`src/rtl/priority_encoder.sv`:
```
// Registered 8-to-3 priority encoder with request latching and valid/ready offer.
// Define PRIO_ENC_ROTATE_EN for round-robin priority (PRIO_HIGH is then ignored).
module priority_encoder #(
    parameter logic PRIO_HIGH = 1'b1
) (
    input  logic       clk,
    input  logic       rst,
    input  logic [7:0] in,
    output logic [2:0] out,
    output logic       valid,
    input  logic       ready,
    output logic [7:0] pending,
    output logic       merged
);

    typedef enum logic {
        IDLE,
        OFFER
    } state_t;

    state_t     state_q;
    logic [7:0] pending_q;
    logic [2:0] out_q;
    logic       valid_q;
    logic       merged_q;

    logic       acc;
    logic [7:0] clr;
    logic [7:0] pend_d;
    logic       merged_d;
    logic [2:0] enc_d;

`ifdef PRIO_ENC_ROTATE_EN
    logic [2:0] ptr_q;
    logic [2:0] ptr_d;

    // Ascending search from the pointer; the lowest offset found wins.
    function automatic logic [2:0] enc(input logic [7:0] v, input logic [2:0] ptr);
        logic [2:0] e;
        logic [2:0] idx;
        e = 3'd0;
        for (int i = 7; i >= 0; i--) begin
            idx = ptr + 3'(i);
            if (v[idx]) e = idx;
        end
        return e;
    endfunction
`else
    function automatic logic [2:0] enc(input logic [7:0] v);
        logic [2:0] e;
        e = 3'd0;
        if (PRIO_HIGH) begin
            for (int i = 0; i < 8; i++)
                if (v[i]) e = 3'(i);
        end else begin
            for (int i = 7; i >= 0; i--)
                if (v[i]) e = 3'(i);
        end
        return e;
    endfunction
`endif

    always_comb begin
        acc      = valid_q & ready;
        clr      = acc ? (8'b1 << out_q) : 8'h00;
        pend_d   = (pending_q & ~clr) | in;
        merged_d = |(in & pending_q & ~clr);
`ifdef PRIO_ENC_ROTATE_EN
        ptr_d    = acc ? (out_q + 3'd1) : ptr_q;
        enc_d    = enc(pend_d, ptr_d);
`else
        enc_d    = enc(pend_d);
`endif
    end

    always_ff @(posedge clk or posedge rst) begin
        if (rst) begin
            state_q   <= IDLE;
            pending_q <= 8'h00;
            out_q     <= 3'd0;
            valid_q   <= 1'b0;
            merged_q  <= 1'b0;
`ifdef PRIO_ENC_ROTATE_EN
            ptr_q     <= 3'd0;
`endif
        end else begin
            pending_q <= pend_d;
            merged_q  <= merged_d;
`ifdef PRIO_ENC_ROTATE_EN
            ptr_q     <= ptr_d;
`endif
            unique case (state_q)
                IDLE: begin
                    if (|pend_d) begin
                        out_q   <= enc_d;
                        valid_q <= 1'b1;
                        state_q <= OFFER;
                    end
                end
                OFFER: begin
                    // Offer is held stable until accepted; no preemption.
                    if (acc) begin
                        if (|pend_d) begin
                            out_q <= enc_d;
                        end else begin
                            valid_q <= 1'b0;
                            state_q <= IDLE;
                        end
                    end
                end
                default: begin
                    valid_q <= 1'b0;
                    state_q <= IDLE;
                end
            endcase
        end
    end

    assign out     = out_q;
    assign valid   = valid_q;
    assign pending = pending_q;
    assign merged  = merged_q;

endmodule

```
`config.mk`:
```
export PLATFORM = ihp-sg13g2
export DESIGN_NAME = priority_encoder
export DESIGN_NICKNAME = d
export VERILOG_FILES = /design/src/rtl/priority_encoder.sv
export SDC_FILE = /design/constraint.sdc
export NUM_CORES = 1
export LEC_CHECK = 0
export BUFFER_PORTS_ARGS = -buffer_cell sg13g2_buf_2
export CELL_PAD_IN_SITES_DETAIL_PLACEMENT = 1
export CELL_PAD_IN_SITES_GLOBAL_PLACEMENT = 2
export CORE_MARGIN = 25
export CORE_UTILIZATION = 34
export CTS_BUF_LIST = sg13g2_buf_8 sg13g2_buf_16
export DETAILED_ROUTE_END_ITERATION = 10
export PLACE_DENSITY = 0.81
export RECOVER_POWER = 100
export REMOVE_ABC_BUFFERS = 1
export SLEW_MARGIN = 40
export SYNTH_ARGS = -nofsm -noshare
export SYNTH_HDL_FRONTEND = slang
export SYNTH_SLANG_ARGS = --single-unit
```
`constraint.sdc`:
```
create_clock -name clk -period 2.3 [get_ports clk]
set_input_delay 0.46 -clock clk [delete_from_list [all_inputs] [get_ports clk]]
set_output_delay 0.46 -clock clk [all_outputs]
set_load 0.05 [all_outputs]
```
Yosys cells after proc, flatten, opt, wreduce, memory -nomap -nowiden --
Cells that the tools add are included.
Operators by class: $lt $le $gt $ge 0, reductions and logical operators 3, equality and inequality tests 3, divide/modulo/power cells 0, muxes and demuxes 18, shifts and indexed selects 1, add/sub/neg operators 0, bitwise gates (word level) 7, $mul 0
Operator list (count):
- AND 8 bit | 3
- two-way mux 3 bit | 8
- OR reduction 8 bit | 2
- two-way mux 8 bit | 1
- NOT 8 bit | 1
- bitwise OR 8 bit | 1
- left shift 1 x 3 -> 8 bit, first input constant | 1
- two-way mux 1 bit | 6
- case mux 3 bit (2 select lines) | 1
- inequality test 2 bit, second input constant | 2
- case mux 1 bit (2 select lines) | 2
- AND reduction 3 bit | 1
- inequality test 2 x 1 -> 1 bit, second input constant | 1
- AND 1 bit | 1
- NOT 1 bit | 1
Storage, ports and cells: memories kept 0, output and inout bits 13, bits of input ports 11, latch bits 0, RAM bits 0, register bits 14, memory bits (read-only) 0

Logic depth before layout (Yosys ltp) --
Gate-level depths: netlist of run 1.
depth in word-level cells 15, depth in mapped cells 6, depth with buffers taken out 6

Worst setup path after synthesis of run 1 --
Ideal clock, no wire load.
path kind input to register, start point in ready, end point reg out_q[0] (netlist: out[0]), data arrival time 1385 ps, library setup time 119 ps, stages 6, setup slack 796 ps, required time 2181 ps, cells stage by stage nand3b_1 o21ai_1 nand4_1 nor4_2 nor2_1 mux2_1
Between the ends: longest elaborated chain between the ends 15, elaborated cells between the ends (all ways) 17, those cells by class 1 x eq/ne; 11 x mux; 4 x bitwise; 1 x reduce/logical
RTL lines:
- from (decl) | line 11 | input logic ready,
- AND 1 bit * | line 64 | acc = valid_q & ready;
- two-way mux 8 bit | line 65 | clr = acc ? (8'b1 << out_q) : 8'h00;
- NOT 8 bit | line 66 | pend_d = (pending_q & ~clr) | in;
- AND 8 bit | line 66
- bitwise OR 8 bit | line 66
- two-way mux 1 bit | line 54 | if (v[i]) e = 3'(i);
- two-way mux 3 bit (6 in a row) | line 54
- two-way mux 3 bit | line 94, 103
- two-way mux 3 bit | line 102 | if (acc) begin
- case mux 3 bit (2 select lines) | line 92 | unique case (state_q)
- to (signal assigned) | line 95 | out_q <= enc_d;
- to (signal assigned) | line 104 | out_q <= enc_d;
- to (decl) | line 23 | logic [2:0] out_q;
Every way passes the cells marked *; elsewhere a longest branch is shown, timed or not. The select of a mux whose other input is x is not followed. A chain may end at the register's enable or synchronous reset.

Worst setup path after layout of run 1 --
Same ends and word-level chain as after synthesis.

==> results of run 1 <==
[where the power goes]
group          internal [uW]  switching [uW]
logic                   19.5            43.5
clock network           96.3            55.7
registers                313            7.10
total                    429             106
[flip-flops by register name (all words and copies together), names as in the netlist]
register,flops
pending,8
out,3
merged,1
state_q,1
valid,1
[critical path, cell delays in order]
cell and delay (ns):
buf_1 0.10, nand3b_1 0.21, o21ai_1 0.21, nand4_1 0.22
nor4_1 0.41, nor2_1 0.12, mux2_1 0.15
[layout make-up]
class / instances / area (sq um)
sequential: 14 / 686
multi-input combinational: 59 / 543
timing repair buffer: 24 / 191
inverter: 14 / 76.2
fill: 278 / 2150
clock buffer: 3 / 70.8
[path summary, 6_finish.rpt]
kind | start | to | slack, ns | cells after the start
min reg2reg | pending[0] | pending[0] | 0.34 | 2
max reg2reg | valid | out[0] | 0.63 | 6
max | ready | out[0] | 0.43 | 7
min | pending[0] | pending[0] | 0.34 | 2
max in group asynchronous | rst | pending[0] | 1.34 | 3
min in group asynchronous | rst | pending[5] | 0.68 | 2
[cells in the mapped netlist]
cell,count,area (sq um)
nor2_1,10,72.6
or2_2,1,10.9
nor2b_1,3,27.2
nand3b_1,1,12.7
nand3_1,3,27.2
nand2_1,5,36.3
inv_1,14,76.2
dfrbpq_1,14,686
and3_1,1,12.7
nor4_1,1,10.9
or3_1,1,12.7
nand4_1,3,32.7
a22oi_1,2,21.7
nor4_2,1,21.8
nor3_1,1,9.07
a21oi_1,5,45.4
o21ai_1,12,109
and2_1,3,27.2
nand2b_1,4,36.3
or2_1,1,9.07
mux2_1,1,18.1
[per-layer routing]
layer   vias up  part of all wire
Metal1      358                 -
Metal2      293              0.53
Metal3        2              0.47
Metal4        0            0.0043
Metal5        -                 0
[through the flow]
stage	hold slack [ns]	total power (uW)
global placement	0.327	389
global route	0.371	555
detailed placement	0.334	389
finish	0.343	536
CTS	0.342	542
floorplan	0.331	364
[cell families after synthesis]
family | after synthesis | share of synthesized area
AND/OR/NAND/NOR | 39 | 0.273
buffers and inverters | 14 | 0.0579
flip-flops | 14 | 0.521
AO/OA/AOI/OAI | 19 | 0.134
multiplexers | 1 | 0.0138
==> results.py, run 1 <==
metrics = {
    "floorplanning": {
        "fp.dieArea_sq_um": 12600,
        "die_w_microns": 112,
        "die_h_microns": 112,
        "core-area_sq_um": 3720,
        "taps": 0,
        "start_util": 0.354,
        "pin_count": 24,
        "num_rows": 16,
    },
    "synth": {
        "syn_inst": 87,
        "yosys_warnings": 1,
        "synth_cell_types": 21,
        "avgSynthCellArea_sq_um": 15.1,
        "ys_seq_area_frac": 0.521,
        "ys_ff_latch": 14,
        "synth_area_sq_um": 1320,
    },
    "clock_tree": {
        "cts_max_level": 1,
        "cts_setup_buffers": 0,
        "post_cts_resized": 0,
        "tritoncts": "done",
        "cts_root_buf": "buf_8",
        "numCtsBuffers": 3,
        "cts_hold_buf": 0,
        "clock-sinks": 14,
        "clockBufferDepth": 2,
        "clkTransAtPathRegs_ns": 0.03,
        "clkLatencyLatePin_ns": 0.13,
    },
    "critical_path": {
        "endpoint_kind": "flip-flop",
        "required_ns": 2.31,
        "critPathLaunchType": "primary input",
        "critPathKind": "primary input to flip-flop",
        "cp_max_fo": 5,
        "cp.arrival_ns": 1.88,
    },
    "global_route": {
        "grt_util_metal4": 0,
        "globalRoutemetal2Util": 0.0885,
        "antenna_found_initial": 0,
        "grt.total_usage": 0.0354,
        "overflow": 0,
        "grt.busiest_layer": "Metal2",
        "grt_pass1_wl_microns": 4690,
        "grt_pass1_vias": 707,
        "gr-usage-metal3": 0.0568,
        "grt_max_degree": 9,
    },
    "route": {
        "drt_wl_total_microns": 3030,
        "antenna_left": 0,
        "metal2Wirelength_microns": 1590,
        "drc_errors": 0,
        "metal3_length_microns": 1420,
        "dr_wl_metal4_microns": 13,
        "wl_per_cell_microns": 26.5,
        "first_pass_iters": 4,
        "drt_iter0_drc": 34,
        "num_vias": 653,
        "via_per_inst": 5.73,
    },
    "timing": {
        "period_share": 0.814,
        "timing.final.setup_violations": 0,
        "worst_clock_skew_ns": 0.000813,
        "fmax_ghz": 0.534,
        "final-max-slew-violation-count": 0,
        "layout_setup_ws_ns": 0.428,
        "drv_fanout": 0,
        "fin_tns_setup_ns": 0,
        "worst_slew_pin_slew_ns": 0.416,
        "final_hold_viol_count": 0,
        "rsz0062_at_grt": "false",
        "slew_headroom": 0.834,
        "min_period_ns": 1.87,
    },
    "pwr": {
        "peakVddDrop_uv": 1520,
        "power_density_nw_per_um2": 342,
        "power_leakage_uw": 0.130,
    },
    "finish": {
        "syn2layout_area_growth_pct": 19.0,
        "num_antenna_cells": 0,
        "drive_gt1_frac": 0.114,
        "nNetsFinal": 127,
        "final_common_cell": "buf_1",
        "fin_area_sq_um": 1570,
        "layout_common_cells": "buf_1, inv_1, dfrbpq_1, o21ai_1, nor2_1",
        "final_cells": 114,
        "utilization": 0.421,
    },
    "run": {
        "drv_cap": 0,
    },
    "placement": {
        "hpwl_microns": 2560,
        "dpl.cell_count": 111,
        "numPortBuffers": 23,
        "place_area_sq_um": 1530,
        "finalWeightedCongestion": 0.495,
        "dpl_worst_slack_ns": 0.476,
    },
    "run_status": {
        "status": "completed",
    },
    "worst_hold_path": {
        "min_path_type": "flip-flop to flip-flop",
    },
}
Power figures use the tool's default switching activity.
==> inputs of run 2 (changes only) <==
--- a/config.mk
+++ b/config.mk
@@ -5,14 +5,15 @@
 export SDC_FILE = /design/constraint.sdc
 export NUM_CORES = 1
 export LEC_CHECK = 0
+export ABC_AREA = 1
 export BUFFER_PORTS_ARGS = -buffer_cell sg13g2_buf_2
 export CELL_PAD_IN_SITES_DETAIL_PLACEMENT = 1
 export CELL_PAD_IN_SITES_GLOBAL_PLACEMENT = 2
 export CORE_MARGIN = 25
-export CORE_UTILIZATION = 34
+export CORE_UTILIZATION = 28
 export CTS_BUF_LIST = sg13g2_buf_8 sg13g2_buf_16
 export DETAILED_ROUTE_END_ITERATION = 10
-export PLACE_DENSITY = 0.81
+export PLACE_DENSITY = 0.7
 export RECOVER_POWER = 100
 export REMOVE_ABC_BUFFERS = 1
 export SLEW_MARGIN = 40
==> constraint.sdc (replaced) <==
create_clock -name clk -period 1.54 [get_ports clk]
set_input_delay 0.308 -clock clk [delete_from_list [all_inputs] [get_ports clk]]
set_output_delay 0.308 -clock clk [all_outputs]
set_load 0.05 [all_outputs]
==> run 2 against run 1 <==
Flip-flop and latch count stayed put. Sequential share of layout area is 0.55 points lower. Design area is 1.3% higher. Core utilization is 6.2 points lower. Register-to-register slack worse by 0.38 ns. Largest power group unchanged. Worst hold slack worse by 0.043 ns.
==> results.py, run 2 <==
metrics = {
    "synth": {
        "synth_area_sq_um": 1340,
        "synth_comb_area_leader": "simple AND/OR/NAND/NOR gates",
        "synthMuxAreaShare": 0,
        "synth_area_leaders": "dfrbpq_1, nand2_1, inv_1, nand2_2, nand3_1",
        "yosys_warnings": 1,
        "synth_cell_types": 16,
        "syn_inst": 90,
        "ys_ff_latch": 14,
        "ys_seq_area_frac": 0.513,
        "synth.most_common_cell": "nand2_1",
        "synthTopCellsByCount": "nand2_1, dfrbpq_1, inv_1",
        "synth-main-ff-cell": "dfrbpq_1",
        "synth_compound_area_frac": 0.111,
        "synth_top_cell_area_share": 0.513,
        "avgSynthCellArea_sq_um": 14.9,
        "synth_top_area_cell": "dfrbpq_1",
        "synth-xor-area-share": 0,
        "synthSimpleGateAreaFrac": 0.318,
    },
    "critical_path": {
        "endpoint_kind": "flip-flop",
        "required_ns": 1.56,
        "critPathKind": "primary input to flip-flop",
        "cp.arrival_ns": 1.32,
        "critPathLaunchType": "primary input",
        "cp_max_fo": 5,
    },
    "run_status": {
        "status": "completed",
    },
    "finish": {
        "largest_reg_flops": 8,
        "layout_common_cells": "nand2_1, dfrbpq_1, buf_1, inv_1, buf_2",
        "num_antenna_cells": 0,
        "fillers": 326,
        "nNetsFinal": 130,
        "final_common_cell": "nand2_1",
        "drive_gt1_frac": 0.231,
        "syn2layout_area_growth_pct": 18.6,
    },
    "route": {
        "num_vias": 655,
        "drt_wl_total_microns": 3080,
        "antenna_left": 0,
        "first_pass_iters": 3,
        "via_per_inst": 5.60,
        "drc_errors": 0,
        "wl_per_cell_microns": 26.3,
        "drt_iter0_drc": 29,
    },
    "timing": {
        "layout_setup_ws_ns": 0.239,
        "final_hold_viol_count": 0,
        "fin_tns_setup_ns": 0,
        "timing.final.setup_violations": 0,
        "worst_slew_pin_slew_ns": 0.235,
        "slew_headroom": 0.906,
        "worst_clock_skew_ns": 0.000979,
        "final-max-slew-violation-count": 0,
        "drv_fanout": 0,
        "rsz0062_at_grt": "false",
        "period_share": 0.845,
        "fmax_ghz": 0.769,
        "min_period_ns": 1.30,
    },
    "placement": {
        "finalWeightedCongestion": 0.501,
        "hpwl_microns": 2650,
        "numPortBuffers": 23,
        "dpl_worst_slack_ns": 0.169,
    },
    "run": {
        "drv_cap": 0,
    },
    "pwr": {
        "power_leakage_uw": 0.173,
        "intPower_uw": 638,
        "power_density_nw_per_um2": 501,
        "clock_power_share": 0.287,
        "swShare": 0.196,
        "p_sw_uw": 156,
        "seq_power_share": 0.598,
        "power_frac_comb": 0.115,
        "peakVddDrop_uv": 28000,
    },
    "clock_tree": {
        "post_cts_resized": 0,
        "cts_hold_buf": 0,
        "clkLatencyLatePin_ns": 0.13,
        "cts_root_buf": "buf_8",
        "numCtsBuffers": 3,
        "cts_max_level": 1,
        "clock-sinks": 14,
        "tritoncts": "done",
        "cts_setup_buffers": 0,
        "clockBufferDepth": 2,
        "clkTransAtPathRegs_ns": 0.03,
    },
    "global_route": {
        "grt_max_degree": 9,
        "grt.total_usage": 0.0318,
        "grt_pass1_wl_microns": 4840,
        "grt_pass1_vias": 735,
        "overflow": 0,
        "antenna_found_initial": 0,
    },
    "worst_hold_path": {
        "min_path_type": "flip-flop to flip-flop",
    },
    "floorplanning": {
        "taps": 0,
        "pin_count": 24,
        "start_util": 0.303,
        "die_w_microns": 119,
        "num_rows": 17,
        "die_h_microns": 119,
        "fp.dieArea_sq_um": 14200,
        "core-area_sq_um": 4410,
    },
}
==> run 2: cell types whose count changed after synthesis, sizes merged, moves of 4 or more <==
cell    change
o21ai       -8
nand2b      -4
nand3       +4
nand2      +19
a21oi       +5
==> run 2: metal layers <==
metal,global-route usage,wire length [microns],up-vias
Metal1,-,-,357
Metal2,0.0808,1600,296
Metal3,0.0501,1470,2
Metal4,0,0,0
Metal5,0,0,-
==> run 2: critical path, stage by stage <==
cell     delay (ns)
buf_2          0.05
nand2_1        0.11
nor2_2         0.15
nand2_1        0.10
a21oi_1        0.13
nand2_2        0.09
nor2_2         0.10
nand2_2        0.08
nand2_2        0.06
nand2_1        0.06
nor2b_1        0.07
==> run 2: worst paths after layout <==
| kind | startpoint | endpoint | slack, ns | cells after the start |
|---|---|---|---|---|
| worst min register to register | state_q | valid | 0.30 | 1 |
| min in group asynchronous | rst | pending[2] | 0.57 | 2 |
| worst min-delay path | state_q | valid | 0.30 | 1 |
| worst max register to register | valid | out[0] | 0.25 | 10 |
| max in group asynchronous | rst | out[0] | 0.71 | 3 |
| worst max-delay path | ready | out[0] | 0.24 | 11 |
==> run 2: kinds of logic after synthesis <==
| group | after synthesis |
|---|---|
| AND/OR/NAND/NOR | 48 |
| flip-flops | 14 |
| buffers and inverters | 14 |
| AO/OA/AOI/OAI | 14 |
==> run 2: metrics by stage <==
step | cells | hold WS (ns) | power (uW) | area, sq um | util
floorplan | 90 | 0.259 | 540 | 1340 | -
global placement | 114 | 0.275 | 576 | 1550 | 0.352
detailed placement | 114 | 0.278 | 577 | 1550 | 0.352
CTS | 117 | 0.306 | 809 | 1620 | 0.368
global route | 117 | 0.327 | 826 | 1590 | 0.360
finish | 117 | 0.300 | 794 | 1590 | 0.360
==> run 2: layout make-up <==
class                           count  area (sq um)  area share
Inverter                           14          78.0      0.0492
Multi-Input combinational cell     62           559       0.352
Timing Repair Buffer               24           192       0.121
Sequential cell                    14           686       0.432
Clock buffer                        3          70.8      0.0446
==> run 2: power by group through the flow <==
stage                     logic [uW]  registers (uW)  clock network (uW)
final                           91.3             475                 228
after global routing             102             477                 247
after CTS                       97.8             476                 235
after detailed placement        97.3             479                   0
after global placement          97.0             479                   0
after floorplan                 38.2             502                   0
==> inputs of run 3 (changes only) <==
==> constraint.sdc (replaced) <==
create_clock -name clk -period 1.1 [get_ports clk]
set_input_delay 0.22 -clock clk [delete_from_list [all_inputs] [get_ports clk]]
set_output_delay 0.22 -clock clk [all_outputs]
set_load 0.05 [all_outputs]
==> run 3 against run 2 <==
The flow now finishes with violations (negative setup slack). Core utilization up 7.0 points. Largest cell class unchanged. Critical path depth fell by 1. Die area unchanged.
==> results.py, run 3 (synthesis gave the netlist of run 2 again) <==
metrics = {
    "pwr": {
        "seq_power_share": 0.588,
        "p_sw_uw": 225,
        "power_density_nw_per_um2": 599,
        "power_uw": 1140,
        "intPower_uw": 910,
        "power_leakage_uw": 0.150,
        "power_frac_comb": 0.135,
        "peakVddDrop_uv": 6850,
        "swShare": 0.198,
        "clock_power_share": 0.277,
    },
    "clock_tree": {
        "numCtsBuffers": 3,
        "cts_max_level": 1,
        "clockBufferDepth": 2,
        "cts_hold_buf": 0,
        "cts_root_buf": "buf_8",
        "clock-sinks": 14,
        "tritoncts": "done",
        "clkTransAtPathRegs_ns": 0.03,
        "clkLatencyLatePin_ns": 0.13,
    },
    "floorplanning": {
        "die_w_microns": 119,
        "die_h_microns": 119,
        "pin_count": 24,
        "fp.dieArea_sq_um": 14200,
        "start_util": 0.303,
        "taps": 0,
        "core-area_sq_um": 4410,
        "num_rows": 17,
    },
    "critical_path": {
        "cp.arrival_ns": 1.17,
        "critPathKind": "flip-flop to flip-flop",
        "cp_max_fo": 4,
        "required_ns": 1.11,
        "endpoint_kind": "flip-flop",
        "critPathLaunchType": "flip-flop",
    },
    "placement": {
        "dpl_worst_slack_ns": -0.127,
        "hpwl_microns": 2780,
        "finalWeightedCongestion": 0.502,
        "numPortBuffers": 23,
    },
    "timing": {
        "worst_clock_skew_ns": 0.000756,
        "final-max-slew-violation-count": 0,
        "drv_fanout": 0,
        "fmax_ghz": 0.863,
        "rsz0062_at_grt": "true",
        "final_hold_viol_count": 0,
        "slew_headroom": 0.903,
        "timing.final.setup_violations": 5,
        "layout_setup_ws_ns": -0.0583,
        "worst_slew_pin_slew_ns": 0.244,
        "min_period_ns": 1.16,
        "period_share": 1.05,
    },
    "global_route": {
        "overflow": 0,
        "grt_pass1_wl_microns": 5200,
        "grt_pass1_vias": 829,
        "antenna_found_initial": 0,
        "grt_max_degree": 9,
        "grt.total_usage": 0.0331,
    },
    "route": {
        "drt_iter0_drc": 38,
        "num_vias": 747,
        "via_per_inst": 4.91,
        "antenna_left": 0,
        "first_pass_iters": 2,
        "wl_per_cell_microns": 22.1,
        "drc_errors": 0,
        "drt_wl_total_microns": 3360,
    },
    "finish": {
        "num_antenna_cells": 0,
        "drive_gt1_frac": 0.276,
        "ff_latch_area_sq_um": 689,
        "multi_input_area_sq_um": 610,
        "final_common_cell": "buf_1",
        "utilization": 0.430,
        "fillers": 341,
        "nNetsFinal": 165,
        "layout_common_cells": "buf_1, nand2_1, inv_1, dfrbpq_1",
        "largest_reg_flops": 8,
        "syn2layout_area_growth_pct": 41.8,
    },
    "worst_hold_path": {
        "min_path_type": "flip-flop to flip-flop",
    },
    "run_status": {
        "status": "complete, but fails checks",
        "violations": "negative setup slack",
    },
    "run": {
        "drv_cap": 0,
    },
}
-- run 3: changes by cell type in the layout (fill, tap and decap cells not counted), moves of 2 or more --
cell / previous run / this run
buf_1: 14 / 48
nand2_1: 19 / 13
dfrbpq_2: 0 / 2
nand2_2: 5 / 11
dfrbpq_1: 14 / 12
a21oi_2: 2 / 6
a21oi_1: 8 / 4
-- run 3: worst max-delay path: stages, from the launching register on --
cell and delay, ns:
dfrbpq_2 0.19, nand2_2 0.07, nor2_2 0.14, nand2_2 0.08, a21oi_2 0.09, nand2_2 0.08, nor2_2 0.10, buf_1 0.10
buf_1 0.07, buf_1 0.06, o21ai_1 0.06
-- run 3: final cells by class --
class                   count  area share
flip-flops and latches     14       0.364
repair buffers             59       0.236
multi-input cells          62       0.322
clock buffers               3      0.0373
inverters                  14      0.0411
-- run 3: what timing repair did --
action                                  CTS  global route
cloned                                    0             0
endpoints found under the setup margin    3             6
hold endpoints to repair                  0             0
pin swaps                                 8             6
gates resized for setup                   9             2
setup buffers                             7             5
-- run 3: final timing paths --
| kind | from | endpoint | slack, ns | cells past startpoint |
|---|---|---|---|---|
| max | valid | out[2] | -0.06 | 10 |
| min | state_q | valid | 0.28 | 1 |
| max reg2reg | valid | out[2] | -0.06 | 10 |
| min reg2reg | state_q | valid | 0.28 | 1 |
| max in group asynchronous | rst | pending[6] | 0.36 | 3 |
| min in group asynchronous | rst | pending[2] | 0.43 | 2 |
-- run 3: layer usage --
| metal | wire length, microns | global-route usage | vias to the layer above |
|---|---|---|---|
| Metal5 | 0 | 0 | - |
| Metal4 | 10 | 0 | 0 |
| Metal3 | 1480 | 0.0503 | 2 |
| Metal2 | 1860 | 0.0864 | 326 |
| Metal1 | - | - | 419 |
-- run 3: power by group through the flow --
stage	Sequential, uW	Clock [uW]	Combinational (uW)
after floorplan	703	0	53.5
after global placement	670	0	152
after detailed placement	670	0	153
after CTS	667	323	162
after global routing	669	336	171
final	667	315	153
-- run 3: through the flow --
step / hold slack (ns) / instance area [sq um] / instances / setup TNS (ns)
2_1_floorplan: 0.259 / 1340 / 90 / -0.345
3_3_place_gp: 0.272 / 1740 / 137 / -0.414
3_5_place_dp: 0.269 / 1740 / 137 / -0.444
4_1_cts: 0.278 / 1890 / 147 / -0.0827
5_1_grt: 0.295 / 1900 / 152 / -0.816
6_report: 0.276 / 1900 / 152 / -0.221
